<file path="config.mk">
export PLATFORM = asap7
export DESIGN_NAME = mul_seq_unit
export DESIGN_NICKNAME = d
export VERILOG_FILES = /design/src/rtl/mdu_pkg.sv /design/src/rtl/mul_seq_dp.sv /design/src/rtl/mul_seq_unit.sv
export SDC_FILE = /design/constraint.sdc
export NUM_CORES = 1
export LEC_CHECK = 0
export BUFFER_PORTS_ARGS = -buffer_cell BUFx2_ASAP7_75t_R
export CORE_MARGIN = 0.5
export CORE_UTILIZATION = 50
export CORNER = TC
export CTS_CLUSTER_DIAMETER = 20
export DETAILED_ROUTE_END_ITERATION = 8
export PLACE_DENSITY = 0.67
export SETUP_SLACK_MARGIN = 10.0
export SYNTH_ARGS = -nofsm -noshare
export SYNTH_HDL_FRONTEND = slang
export SYNTH_SLANG_ARGS = --single-unit
</file>
<file path="constraint.sdc">
# times in ps, capacitances in fF
create_clock -name clk -period 1240 [get_ports clk]
set_input_delay 310 -clock clk [delete_from_list [all_inputs] [get_ports clk]]
set_output_delay 310 -clock clk [all_outputs]
set_load 0.5 [all_outputs]
</file>
<file path="src/rtl/mdu_pkg.sv">
// Shared definitions for the sequential multiply/divide units.
// Holds the FSM state encoding, default width and counter sizing.
package mdu_pkg;

    localparam int MDU_PARALLELISM = 32;

    localparam int MDU_CNT_W = $clog2(MDU_PARALLELISM) + 1;

    typedef enum logic [2:0] {
        S_IDLE    = 3'd0,
        S_LOAD    = 3'd1,
        S_ITER    = 3'd2,
        S_SIGNFIX = 3'd3,
        S_DONE    = 3'd4
    } mdu_state_e;

    // Counter must hold the value N itself, hence one extra bit.
    function automatic int mdu_cnt_w(input int n);
        return $clog2(n) + 1;
    endfunction

endpackage

</file>
<file path="src/rtl/mul_seq_dp.sv">
// Datapath of the sequential multiplier: operands, magnitudes,
// shift-add accumulator, iteration counter and final sign fix.
module mul_seq_dp
    import mdu_pkg::*;
#(
    parameter int N = MDU_PARALLELISM
) (
    input  logic         clk,
    input  logic         rst_n,
    input  logic         accept_i,
    input  logic         load_i,
    input  logic         iter_i,
    input  logic         fix_i,
    input  logic         usigned_i,
    input  logic [N-1:0] a_i,
    input  logic [N-1:0] b_i,
    output logic         cnt_last_o,
    output logic [N-1:0] prod_hi_o,
    output logic [N-1:0] prod_lo_o
);

    localparam int CW = mdu_cnt_w(N);
    localparam int W2 = 2 * N;

    logic [N-1:0]  a_q, a_d;
    logic [N-1:0]  b_q, b_d;
    logic          us_q, us_d;
    logic [W2-1:0] mcand_q, mcand_d;
    logic [N-1:0]  mplier_q, mplier_d;
    logic          neg_q, neg_d;
    logic [W2-1:0] acc_q, acc_d;
    logic [CW-1:0] cnt_q, cnt_d;
    logic [W2-1:0] prod_q, prod_d;

    // Most negative value maps onto 2^(N-1) as an unsigned magnitude.
    function automatic logic [N-1:0] mag_f(
        input logic [N-1:0] v,
        input logic         us
    );
        return (!us && v[N-1]) ? -v : v;
    endfunction

    always_comb begin
        a_d      = a_q;
        b_d      = b_q;
        us_d     = us_q;
        mcand_d  = mcand_q;
        mplier_d = mplier_q;
        neg_d    = neg_q;
        acc_d    = acc_q;
        cnt_d    = cnt_q;
        prod_d   = prod_q;

        if (accept_i) begin
            a_d  = a_i;
            b_d  = b_i;
            us_d = usigned_i;
        end

        if (load_i) begin
            mcand_d  = {{N{1'b0}}, mag_f(a_q, us_q)};
            mplier_d = mag_f(b_q, us_q);
            neg_d    = ~us_q & (a_q[N-1] ^ b_q[N-1]);
            acc_d    = '0;
            cnt_d    = CW'(N);
        end

        if (iter_i) begin
            if (mplier_q[0]) begin
                acc_d = acc_q + mcand_q;
            end
            mcand_d  = mcand_q << 1;
            mplier_d = mplier_q >> 1;
            cnt_d    = cnt_q - CW'(1);
        end

        if (fix_i) begin
            prod_d = neg_q ? -acc_q : acc_q;
        end
    end

    always_ff @(posedge clk) begin
        if (!rst_n) begin
            a_q      <= '0;
            b_q      <= '0;
            us_q     <= 1'b0;
            mcand_q  <= '0;
            mplier_q <= '0;
            neg_q    <= 1'b0;
            acc_q    <= '0;
            cnt_q    <= '0;
            prod_q   <= '0;
        end else begin
            a_q      <= a_d;
            b_q      <= b_d;
            us_q     <= us_d;
            mcand_q  <= mcand_d;
            mplier_q <= mplier_d;
            neg_q    <= neg_d;
            acc_q    <= acc_d;
            cnt_q    <= cnt_d;
            prod_q   <= prod_d;
        end
    end

    assign cnt_last_o = (cnt_q == CW'(1));
    assign prod_hi_o  = prod_q[W2-1:N];
    assign prod_lo_o  = prod_q[N-1:0];

endmodule

</file>
<file path="src/rtl/mul_seq_unit.sv">
// Radix-2 sequential multiplier: control FSM around mul_seq_dp.
// Signed operands are handled as magnitudes with a final negate.
module mul_seq_unit
    import mdu_pkg::*;
#(
    parameter int PARALLELISM = MDU_PARALLELISM
) (
    input  logic                   clk,
    input  logic                   rst_n,
    input  logic                   valid,
    input  logic                   usigned,
    input  logic [PARALLELISM-1:0] multiplicand,
    input  logic [PARALLELISM-1:0] multiplier,
    output logic [PARALLELISM-1:0] product_hi,
    output logic [PARALLELISM-1:0] product_lo,
    output logic                   res_ready,
    output logic                   busy
);

    mdu_state_e state_q, state_d;

    logic accept;
    logic load;
    logic iter;
    logic fix;
    logic cnt_last;

    always_comb begin
        state_d = state_q;
        accept  = 1'b0;
        load    = 1'b0;
        iter    = 1'b0;
        fix     = 1'b0;
        unique case (state_q)
            S_IDLE: begin
                if (valid) begin
                    accept  = 1'b1;
                    state_d = S_LOAD;
                end
            end
            S_LOAD: begin
                load    = 1'b1;
                state_d = S_ITER;
            end
            S_ITER: begin
                iter = 1'b1;
                if (cnt_last) begin
                    state_d = S_SIGNFIX;
                end
            end
            S_SIGNFIX: begin
                fix     = 1'b1;
                state_d = S_DONE;
            end
            S_DONE: begin
                state_d = S_IDLE;
            end
            default: begin
                state_d = S_IDLE;
            end
        endcase
    end

    always_ff @(posedge clk) begin
        if (!rst_n) begin
            state_q <= S_IDLE;
        end else begin
            state_q <= state_d;
        end
    end

    assign busy      = (state_q != S_IDLE);
    assign res_ready = (state_q == S_DONE);

    mul_seq_dp #(
        .N (PARALLELISM)
    ) u_dp (
        .clk        (clk),
        .rst_n      (rst_n),
        .accept_i   (accept),
        .load_i     (load),
        .iter_i     (iter),
        .fix_i      (fix),
        .usigned_i  (usigned),
        .a_i        (multiplicand),
        .b_i        (multiplier),
        .cnt_last_o (cnt_last),
        .prod_hi_o  (product_hi),
        .prod_lo_o  (product_lo)
    );

endmodule

</file>
<file path="asap7_excerpts/config.mk">
# Some lines of asap7/config.mk
# A value set with ?= is a default, which the design's own settings replace.
export DONT_USE_CELLS          = *x1p*_ASAP7* *xp*_ASAP7*
export DONT_USE_CELLS          += SDF* ICG*
export MIN_ROUTING_LAYER       ?= M2
export MIN_CLK_ROUTING_LAYER   ?= M4
export MAX_ROUTING_LAYER       ?= M7
</file>
<file path="asap7_excerpts/tech.lef">
# Some lines of asap7/lef/asap7_tech_1x_201209.lef
LAYER M2
  TYPE ROUTING ;
  DIRECTION HORIZONTAL ;
  WIDTH 0.018 ;
  PITCH 0.045 0.036 ;
END M2
LAYER M3
  TYPE ROUTING ;
  DIRECTION VERTICAL ;
  PITCH 0.036 ;
  WIDTH 0.018 ;
END M3
LAYER M4
  TYPE ROUTING ;
  DIRECTION HORIZONTAL ;
  PITCH 0.048 ;
  WIDTH 0.024 ;
END M4
LAYER M5
  TYPE ROUTING ;
  DIRECTION VERTICAL ;
  PITCH 0.048 ;
  WIDTH 0.024 ;
END M5
LAYER M6
  TYPE ROUTING ;
  DIRECTION HORIZONTAL ;
  PITCH 0.064 ;
  WIDTH 0.032 ;
END M6
LAYER M7
  TYPE ROUTING ;
  DIRECTION VERTICAL ;
  PITCH 0.064 ;
  WIDTH 0.032 ;
  TYPE ROUTING ;
  DIRECTION VERTICAL ;
END M7
# Some lines of asap7/lef/asap7sc7p5t_28_R_1x_220121a.lef
SITE asap7sc7p5t
  CLASS CORE ;
  SIZE 0.054 BY 0.270 ;
END asap7sc7p5t
</file>
<file path="asap7_excerpts/setRC.tcl">
# Some lines of asap7/setRC.tcl
# Resistance in kohm and capacitance in fF, per um of wire. Final timing uses extracted values instead.
set_layer_rc -layer M2 -resistance 4.62311E-02 -capacitance 1.84542E-01
set_layer_rc -layer M3 -resistance 3.63251E-02 -capacitance 1.53955E-01
set_layer_rc -layer M4 -resistance 2.03083E-02 -capacitance 1.89434E-01
set_layer_rc -layer M5 -resistance 1.93005E-02 -capacitance 1.71593E-01
set_layer_rc -layer M6 -resistance 1.18619E-02 -capacitance 1.76146E-01
set_layer_rc -layer M7 -resistance 1.25311E-02 -capacitance 1.47030E-01
set_wire_rc -signal -resistance 3.23151E-02 -capacitance 1.73323E-01
set_wire_rc -clock -resistance 5.13971E-02 -capacitance 1.44549E-01
</file>
<file path="asap7_excerpts/cells.lib">
/* Parts of the Liberty data used for synthesis and timing (excerpt, values as in the source).
   Cells: for some kinds of gate, the type with the most total area after synthesis of the first
   run. Some cells of the worst setup path after synthesis of the first run are included. Some of
   that path's arcs have their delay table, in full. Units and nominal conditions, the same in each
   file, are given once. Other cells, attributes and tables are omitted. */
/* asap7/lib/NLDM/asap7sc7p5t_INVBUF_RVT_TT_nldm_220122.lib.gz */
library (asap7sc7p5t_INVBUF_RVT_TT_nldm_211120) {
  delay_model : table_lookup;
  capacitive_load_unit (1,ff);
  leakage_power_unit : "1pW";
  time_unit : "1ps";
  voltage_unit : "1V";
  nom_temperature : 25;
  nom_voltage : 0.7;
  operating_conditions (PVT_0P7V_25C) {
    process : 1;
    temperature : 25;
    voltage : 0.7;
  }
  lu_table_template (delay_template_7x7_x1) {
    variable_1 : input_net_transition;
    variable_2 : total_output_net_capacitance;
  }
  cell (BUFx2_ASAP7_75t_R) {
    area : 0.0729;
    pin (Y) {
      direction : output;
      function : "A";
      timing () {
        related_pin : "A";
        timing_sense : positive_unate;
        timing_type : combinational;
        cell_fall (delay_template_7x7_x1) {
          index_1 ("5, 10, 20, 40, 80, 160, 320");
          index_2 ("1.44, 2.88, 5.76, 11.52, 23.04, 46.08, 92.16");
          values ( \
            "18.469, 21.5177, 26.7805, 36.4587, 55.2937, 92.8053, 167.651", \
            "20.1543, 23.2247, 28.4881, 38.1668, 57.0363, 94.5265, 169.396", \
            "23.8343, 26.8191, 32.0155, 41.7962, 60.6564, 98.2173, 173.081", \
            "30.2713, 33.4216, 38.7057, 48.4234, 67.1997, 104.667, 179.54", \
            "39.1506, 42.5447, 48.1008, 57.9234, 76.8625, 114.324, 189.127", \
            "51.4428, 55.2048, 61.1634, 71.2342, 90.1515, 127.804, 202.553", \
            "67.8243, 72.1925, 78.8022, 89.4095, 108.375, 145.638, 220.33" \
          );
        }
      }
    }
    pin (A) {
      direction : input;
      capacitance : 0.534279;
    }
  }
}
/* asap7/lib/NLDM/asap7sc7p5t_OA_RVT_TT_nldm_211120.lib.gz */
library (asap7sc7p5t_OA_RVT_TT_nldm_211120) {
  cell (OA211x2_ASAP7_75t_R) {
    area : 0.11664;
    leakage_power () {
      value : 158.446;
    }
    pin (Y) {
      direction : output;
      function : "(A1 * B * C) + (A2 * B * C)";
    }
    pin (A1) {
      direction : input;
      capacitance : 0.488092;
    }
    pin (A2) {
      direction : input;
      capacitance : 0.516908;
    }
    pin (B) {
      direction : input;
      capacitance : 0.393812;
    }
    pin (C) {
      direction : input;
      capacitance : 0.404454;
    }
  }
}
/* asap7/lib/NLDM/asap7sc7p5t_SEQ_RVT_TT_nldm_220123.lib */
library (asap7sc7p5t_SEQ_RVT_TT_nldm_220123) {
  cell (DFFHQNx1_ASAP7_75t_R) {
    area : 0.2916;
    leakage_power () {
      value : 229.737;
    }
    pin (QN) {
      direction : output;
      function : "IQN";
    }
    pin (CLK) {
      direction : input;
      capacitance : 0.474736;
    }
    pin (D) {
      direction : input;
      capacitance : 0.558822;
    }
    ff (IQN,IQNN) {
      clocked_on : "CLK";
      next_state : "!D";
    }
  }
}
/* asap7/lib/NLDM/asap7sc7p5t_SIMPLE_RVT_TT_nldm_211120.lib.gz */
library (asap7sc7p5t_SIMPLE_RVT_TT_nldm_211120) {
  lu_table_template (delay_template_7x7_x1) {
    variable_1 : input_net_transition;
    variable_2 : total_output_net_capacitance;
  }
  cell (OR2x2_ASAP7_75t_R) {
    area : 0.08748;
    pin (Y) {
      direction : output;
      function : "(A) + (B)";
      timing () {
        related_pin : "A";
        timing_sense : positive_unate;
        timing_type : combinational;
        cell_fall (delay_template_7x7_x1) {
          index_1 ("5, 10, 20, 40, 80, 160, 320");
          index_2 ("1.44, 2.88, 5.76, 11.52, 23.04, 46.08, 92.16");
          values ( \
            "23.2918, 26.7255, 32.4017, 42.4112, 61.4513, 99.0137, 173.956", \
            "24.6665, 28.09, 33.7801, 43.8243, 62.8844, 100.444, 175.38", \
            "27.2694, 30.695, 36.3814, 46.4346, 65.4767, 103.042, 177.969", \
            "31.9169, 35.3714, 41.1203, 51.1075, 70.1353, 107.706, 182.579", \
            "38.7276, 42.3863, 48.3044, 58.5858, 77.6791, 115.239, 190.132", \
            "48.0485, 51.9842, 58.2556, 68.774, 88.0652, 125.72, 200.74", \
            "60.8858, 65.2665, 72.0401, 82.9915, 102.564, 140.017, 214.952" \
          );
        }
      }
    }
    pin (A) {
      direction : input;
      capacitance : 0.506717;
    }
    pin (B) {
      direction : input;
      capacitance : 0.520764;
    }
  }
  cell (XOR2x2_ASAP7_75t_R) {
    area : 0.16038;
    leakage_power () {
      value : 239.295;
    }
    pin (Y) {
      direction : output;
      function : "(A * !B) + (!A * B)";
    }
    pin (A) {
      direction : input;
      capacitance : 0.920837;
    }
    pin (B) {
      direction : input;
      capacitance : 0.972031;
    }
  }
}
</file>
# Cells and area after synthesis of the first run, for the excerpt's cell types
synth_cell_usage:
  columns: ["cell", "n", "total_area_um2"]
  rows:
  - ["DFFHQNx1", 299, 87.188]
  - ["XOR2x2", 135, 21.651]
  - ["OA211x2", 152, 17.729]
  - ["BUFx2", 211, 15.382]
  - ["OR2x2", 57, 4.986]
  - ["other types (45)", 1591, 163.194]
  - ["all cells", 2445, 310.131]

# Slew, load and delay along the worst setup path after synthesis of the first run
# No wires, ideal clock.
synth_path_start:
  path_type: "input-to-reg"
  port_arrival_ps: 310.0
synth_path_arcs:
  columns: ["cell", "arc", "edges", "input_transition_ps", "fanout", "load_fF", "arc_delay_ps", "out_arrival_ps"]
  rows:
  - ["INVx1", "A to Y", "rise to fall", 0.0, 10, 7.22, 25.5, 335.5]
  - ["OR2x2", "A to Y", "fall to fall", 49.8, 1, 0.53, 31.4, 366.8]
  - ["BUFx2", "A to Y", "fall to fall", 9.2, 6, 5.66, 28.0, 394.9]
  - ["BUFx4", "A to Y", "fall to fall", 23.3, 10, 10.89, 41.6, 436.5]
  - ["OAI21x1", "A1 to Y", "fall to rise", 26.3, 1, 0.57, 15.7, 452.2]
  - ["OA21x2", "B to Y", "rise to rise", 17.4, 1, 0.56, 22.4, 474.6]
synth_path_end:
  arrival_time_ps: 474.6
  required_ps: 1221.2
  slack_ps: 746.5

==> out/results.tsv, run 1 <==
metric	value	unit
outcome	finished with violations	
failing checks	slew limit	
worst r2r src	u_dp.acc_q[8]$_SDFF_PN0_	
gr ovfl total	0	
grt M3 use	21.7	%
Mapped Cells	2445	
RSZ-0062 raised after global routing	no	
main combinational cell family by area after synthesis	compound AO/OA/AOI/OAI gates	
diode count	0	
Tmin final	566	ps
M2 global-route usage	29.0	%
number of global-route vias before repair	19100	
Worst EP arrival	256	ps
register area	87.2	sq um
dpl cells	2551	
Worst Tran Pin Value	339	ps
Max transition margin	-5.87	%
simple-gate share of the synthesized area	23.0	%
Int Pwr	0.483	mW
Mapped Avg Cell Area	0.127	sq um
Cell Chain, Critical Path	AND3x1 -> INVx1 -> BUFx2	
drt first pass iters	4	
busiest metal layer after global routing	M2	
clock buffer depth	3	
Synthesized Nets	2514	
switching portion of total power	27.9	%
wire length after detailed routing	6360	microns
Post-synth ARST share	0	%
Yosys cell types	50	
nets	2457	
vias post-DR	21600	
final count of pins violating max slew	17	
Primary FF master, synth	DFFHQNx1	
Clk pwr share	33.0	%
CP peak stage delay	83	ps
Rows	92	
Setup WS pre-CTS	684	ps
GR Util All Layers	11.0	%
Worst setup EP type	output pin	
slowest CP cell	DFFHQNx1	
XOR/XNOR Fraction of Synth Area	12.0	%
Routed WL per cell	2.46	microns
final setup vio count	0	
filler instances	3171	
most frequent cells after synthesis	DFFHQNx1 (299), BUFx2 (211), NAND2x1 (192)	
share of cells above drive strength 1	43.7	%
Final WS setup	674	ps
DR iter-0 viols	497	
CTS Sinks	299	
part of the power in registers	49.0	%
Comb power frac	18.0	%
Post-Syn Area	310	sq um
PwrDens	2110	mW/mm^2
DIE WIDTH	25.9	microns
worst setup path class	reg -> out	
Psw	0.187	mW
Final Non-Filler Cells	2585	
top cell type's share of synthesized area	28.1	%
complex-gate fraction of the synthesized area	26.9	%
M4 usage	1.80	%
Tot Pwr	0.670	mW
worst skew pair latency	94	ps
Buf/Inv on CP	2	
area grow syn2layout	2.30	%
Die Span Y	25.9	microns
CP Max Fanout	10	
maximum VDD drop	0.000990	V
top cell type by total area after synthesis	DFFHQNx1	
footprint of the multi-input gates	200	sq um
Tcrit/Tclk final	45.7	%
clk slew on worst S/H paths	16	ps
core box area	617	sq um
number of remaining DRC errors	0	
first-pass GRT wire length	9860	microns
cts hold-fix bufs	0	
most common cell in the synthesized netlist	DFFHQNx1	
post_cts resized	0	
post-DP HPWL	4600	microns
warning count from the yosys run	1	
post-synthesis register bit count	299	
fmax	1770	MHz
hold_sp	u_dp.acc_q[63]$_SDFF_PN0_	
WP data required	930	ps
Hold Slack	64.4	ps
Max-Cap Viols	0	
sequential area share after synthesis	28.1	%
setup TNS	0	ps
PortBufs	133	
Worst Setup Start Kind	flip-flop	
Lkg Pwr	327	nW
largest net degree at the start of global routing	147	
Post-CTS Setup Bufs	0	
Post-DRT Antenna Nets	0	
skew final	11.2	ps
IO Pins	134	
GPL Wtd Cong	0.591	
CTS buffer count	19	
die footprint	671	sq um
Initial Utilization	50.3	%
CP delay by family, top	flip-flops	
Hold Crit Class	reg -> reg	
Root Buffer	BUFx8	
H-Tree Level Count	1	
post-synthesis adder-cell area fraction	2.60	%
Critical path origin	state_q[1]$_SDFFE_PN0P_	
vias per cell	8.37	
final hold violations	0	
Synth area leaders	DFFHQNx1 (28%), XOR2x2 (7.0%), OA211x2 (5.7%)	
CTS tree	built	
state kept, by name (all words and copies together) (netlist names):
register	flops
u_dp.cnt_q	6
u_dp.prod_q	64
state_q	3
u_dp.mplier_q	32
u_dp.us_q	1
u_dp.acc_q	64
u_dp.a_q	32
u_dp.neg_q	1
u_dp.mcand_q	64
u_dp.b_q	32
power by group through the flow:
stage	Clock [mW]	Sequential (mW)	Combinational, mW
2_1_floorplan	0	0.331	0.115
3_3_place_gp	0	0.338	0.119
3_5_place_dp	0	0.338	0.120
4_1_cts	0.224	0.329	0.121
5_1_grt	0.232	0.329	0.126
6_report	0.221	0.328	0.120
metal layers:
metal | share of wire [%] | vias up | wire (microns)
M7 | 0 | - | 0
M6 | 0.047 | 0 | 3
M5 | 1.3 | 2 | 83
M4 | 8.2 | 88 | 520
M3 | 48 | 1116 | 3030
M2 | 43 | 12000 | 2720
M1 | - | 8403 | -
per-stage QoR:
step | cell area [sq um] | utilization (%)
detailed placement | 310 | 50.2
global route | 317 | 51.4
global placement | 310 | 50.2
CTS | 317 | 51.4
finish | 317 | 51.4
floorplan | 310 | -
area by class of cell:
type,count,share of cell area (%)
inverter,136,1.88
clock inverter,5,0.193
tap,184,1.69
multi-input combinational,1785,63.1
sequential,299,27.5
timing repair buffer,147,3.54
clock buffer,29,2.12
worst paths after layout:
kind	end	slack, ps	cells after the start
setup / recovery	busy	674	3
setup reg to reg	u_dp.prod_q[59]$_SDFFE_PN0P_	719	10
hold reg to reg	u_dp.acc_q[63]$_SDFF_PN0_	64	1
hold / removal	u_dp.acc_q[63]$_SDFF_PN0_	64	1
cells by family (layout without fill, tap and decap cells):
group,Yosys count,after routing
buf+inv,361,317
simple gates,772,772
flops,299,299
compound gates,721,721
fa+ha+maj,61,61
xor+xnor,231,231
layout by cell type (no fill, tap or decap), types with 26 or more instances in the layout:
cell / n
OAI22x1: 96
OR3x1: 76
XOR2x2: 135
AND4x1: 66
OR2x2: 57
INVx1: 135
OA21x2: 153
NAND2x1: 192
DFFHQNx1: 298
OA22x2: 26
OAI21x1: 59
MAJx2: 60
BUFx2: 138
NOR2x1: 73
AO21x1: 165
XNOR2x2: 83
AND3x1: 92
OA211x2: 152
AND2x2: 165
Power figures use the tool's default switching activity.
==> run 2, diff against run 1 <==
- clock period: 1240 -> 530 ps (I/O delays scaled with it)
==> run 2 against run 1 <==
The flow now finishes without violations. Largest power group unchanged. Largest cell class unchanged. Global-route usage up 0.37 points. Flip-flop and latch count unchanged. Highest routed layer is now M5. Worst hold slack better by 2.0 ps.
==> out/results.tsv, run 2 (synthesized netlist as in run 1, its figures left out) <==
metric	value	unit
outcome	complete, no violations	
CTS Sinks	299	
drt first pass iters	7	
Tot Pwr	1.61	mW
Max transition margin	1.33	%
fmax	2060	MHz
Worst setup EP type	flip-flop	
clock buffer depth	3	
Comb power frac	17.9	%
most frequent CP cell	AND4x2	
Hold Slack	66.5	ps
GR Util All Layers	11.4	%
vias post-DR	21900	
highest-count cells in the layout ignoring fill and taps	DFFHQNx1 (298), NAND2x1 (192), AND2x2 (165), AO21x1 (165), OA21x2 (153)	
Rows	92	
Worst Setup Start Kind	flip-flop	
CTS tree	built	
CP Max Fanout	8	
worst setup path class	reg -> reg	
worst r2r path cells	10	
Hold Crit Class	reg -> reg	
hold depth	1	
biggest regs	u_dp.acc_q: 64 flops, u_dp.mcand_q: 64 flops, u_dp.prod_q: 64 flops	
WP data required	602	ps
diode count	0	
DR iter-0 viols	432	
final hold violations	0	
Lkg Pwr	338	nW
Worst EP arrival	558	ps
number of remaining DRC errors	0	
skew final	9.31	ps
largest net degree at the start of global routing	133	
Tmin final	486	ps
DIE WIDTH	25.9	microns
commonest non-fill, non-tap cell in the layout	DFFHQNx1	
core box area	617	sq um
part of the power in registers	47.7	%
maximum VDD drop	0.00272	V
final setup vio count	0	
die footprint	671	sq um
post_cts resized	0	
Critical path origin	u_dp.acc_q[1]$_SDFF_PN0_	
H-Tree Level Count	1	
PwrDens	4980	mW/mm^2
number of global-route vias before repair	19400	
cts hold-fix bufs	0	
R2R setup slack	44	ps
IO Pins	134	
first-pass GRT wire length	10100	microns
Cell Chain, Critical Path	AND4x2 -> AND5x1 -> AND4x1 -> AND5x2 -> AND4x2 -> AND2x4 -> AND3x2 -> AO21x2 -> XNOR2x1 -> OA211x2	
design area	323	sq um
Tcrit/Tclk final	91.7	%
Clk pwr share	34.5	%
wire length after detailed routing	6550	microns
gr ovfl total	0	
worst r2r src	u_dp.acc_q[1]$_SDFF_PN0_	
RSZ-0062 raised after global routing	no	
worst skew pair latency	91	ps
Psw	0.441	mW
post-DP HPWL	4880	microns
clk slew on worst S/H paths	18	ps
Post-CTS Setup Bufs	0	
Max-Cap Viols	0	
slowest CP cell	DFFHQNx1	
Post-DRT Antenna Nets	0	
CTS buffer count	19	
CP peak stage delay	75	ps
final count of pins violating max slew	0	
Root Buffer	BUFx8	
FF-to-FF End	u_dp.prod_q[61]$_SDFFE_PN0P_	
area grow syn2layout	4.01	%
Routed WL per cell	2.49	microns
nets	2503	
Post-DP Area	314	sq um
share of cells above drive strength 1	44.8	%
vias per cell	8.34	
PortBufs	133	
Die Span Y	25.9	microns
crit path capture	u_dp.prod_q[61]$_SDFFE_PN0P_	
GPL Wtd Cong	0.604	
switching portion of total power	27.5	%
Initial Utilization	50.3	%
Worst Tran Pin Value	316	ps
setup TNS	0	ps
Int Pwr	1.17	mW
[run 2: cell count changes in the layout (fill, tap and decap cells not counted), moves of 2 or more]
cell / before / now
BUFx6f: 5 / 8
BUFx24: 0 / 2
BUFx2: 138 / 134
BUFx10: 2 / 5
INVx6: 0 / 2
BUFx3: 9 / 50
[run 2: critical path, delay by kind of cell (launching register included)]
kind | cells | cell delay, ps
AOI/OAI and AO/OA | 2 | 57
xor gates and xnor gates | 1 | 22
and+or+nand+nor | 7 | 310
DFF | 1 | 75
[run 2: through the flow]
| stage | cells | worst slack (ps) | util, % |
|---|---|---|---|
| after global placement | 2597 | 51.9 | 50.9 |
| final | 2630 | 43.9 | 52.3 |
| after global routing | 2630 | 34.6 | 52.3 |
| after floorplan | 2445 | 79.3 | - |
| after CTS | 2630 | 47.1 | 52.3 |
| after detailed placement | 2597 | 47.9 | 50.9 |
[run 2: worst min path at each step]
stage	from	to
final	u_dp.acc_q[63]$_SDFF_PN0_	u_dp.acc_q[63]$_SDFF_PN0_
after global routing	multiplicand[0]	u_dp.a_q[0]$_SDFFE_PN0P_
after CTS	u_dp.acc_q[63]$_SDFF_PN0_	u_dp.acc_q[63]$_SDFF_PN0_
after detailed placement	u_dp.acc_q[63]$_SDFF_PN0_	u_dp.acc_q[63]$_SDFF_PN0_
after global placement	u_dp.acc_q[63]$_SDFF_PN0_	u_dp.acc_q[63]$_SDFF_PN0_
after floorplan	u_dp.acc_q[63]$_SDFF_PN0_	u_dp.acc_q[63]$_SDFF_PN0_
[run 2: area by class of cell]
cell class / instances / area [sq um]
fillers: 3172 / 294
multi-input cells: 1785 / 200
flip-flops and latches: 299 / 87.2
repair buffers: 193 / 15.7
clock buffers: 27 / 7.41
inverters: 136 / 5.96
well taps: 184 / 5.37
clock inverters: 6 / 0.802
[run 2: power groups by stage]
stage          clock network (mW)  registers (mW)  logic, mW
2_1_floorplan                   0           0.774      0.268
3_5_place_dp                    0           0.790      0.287
3_3_place_gp                    0           0.789      0.285
5_1_grt                     0.581           0.768      0.301
6_report                    0.554           0.767      0.287
4_1_cts                     0.560           0.768      0.288
[run 2: per-layer routing]
layer / vias up / GRT usage (%) / routed length, microns
M1: 8495 / - / -
M2: 12200 / 29.6 / 2800
M3: 1141 / 22.4 / 3090
M4: 92 / 2.09 / 575
M5: 0 / 1.23 / 83
M6: 0 / 0 / 0
M7: - / 0 / 0
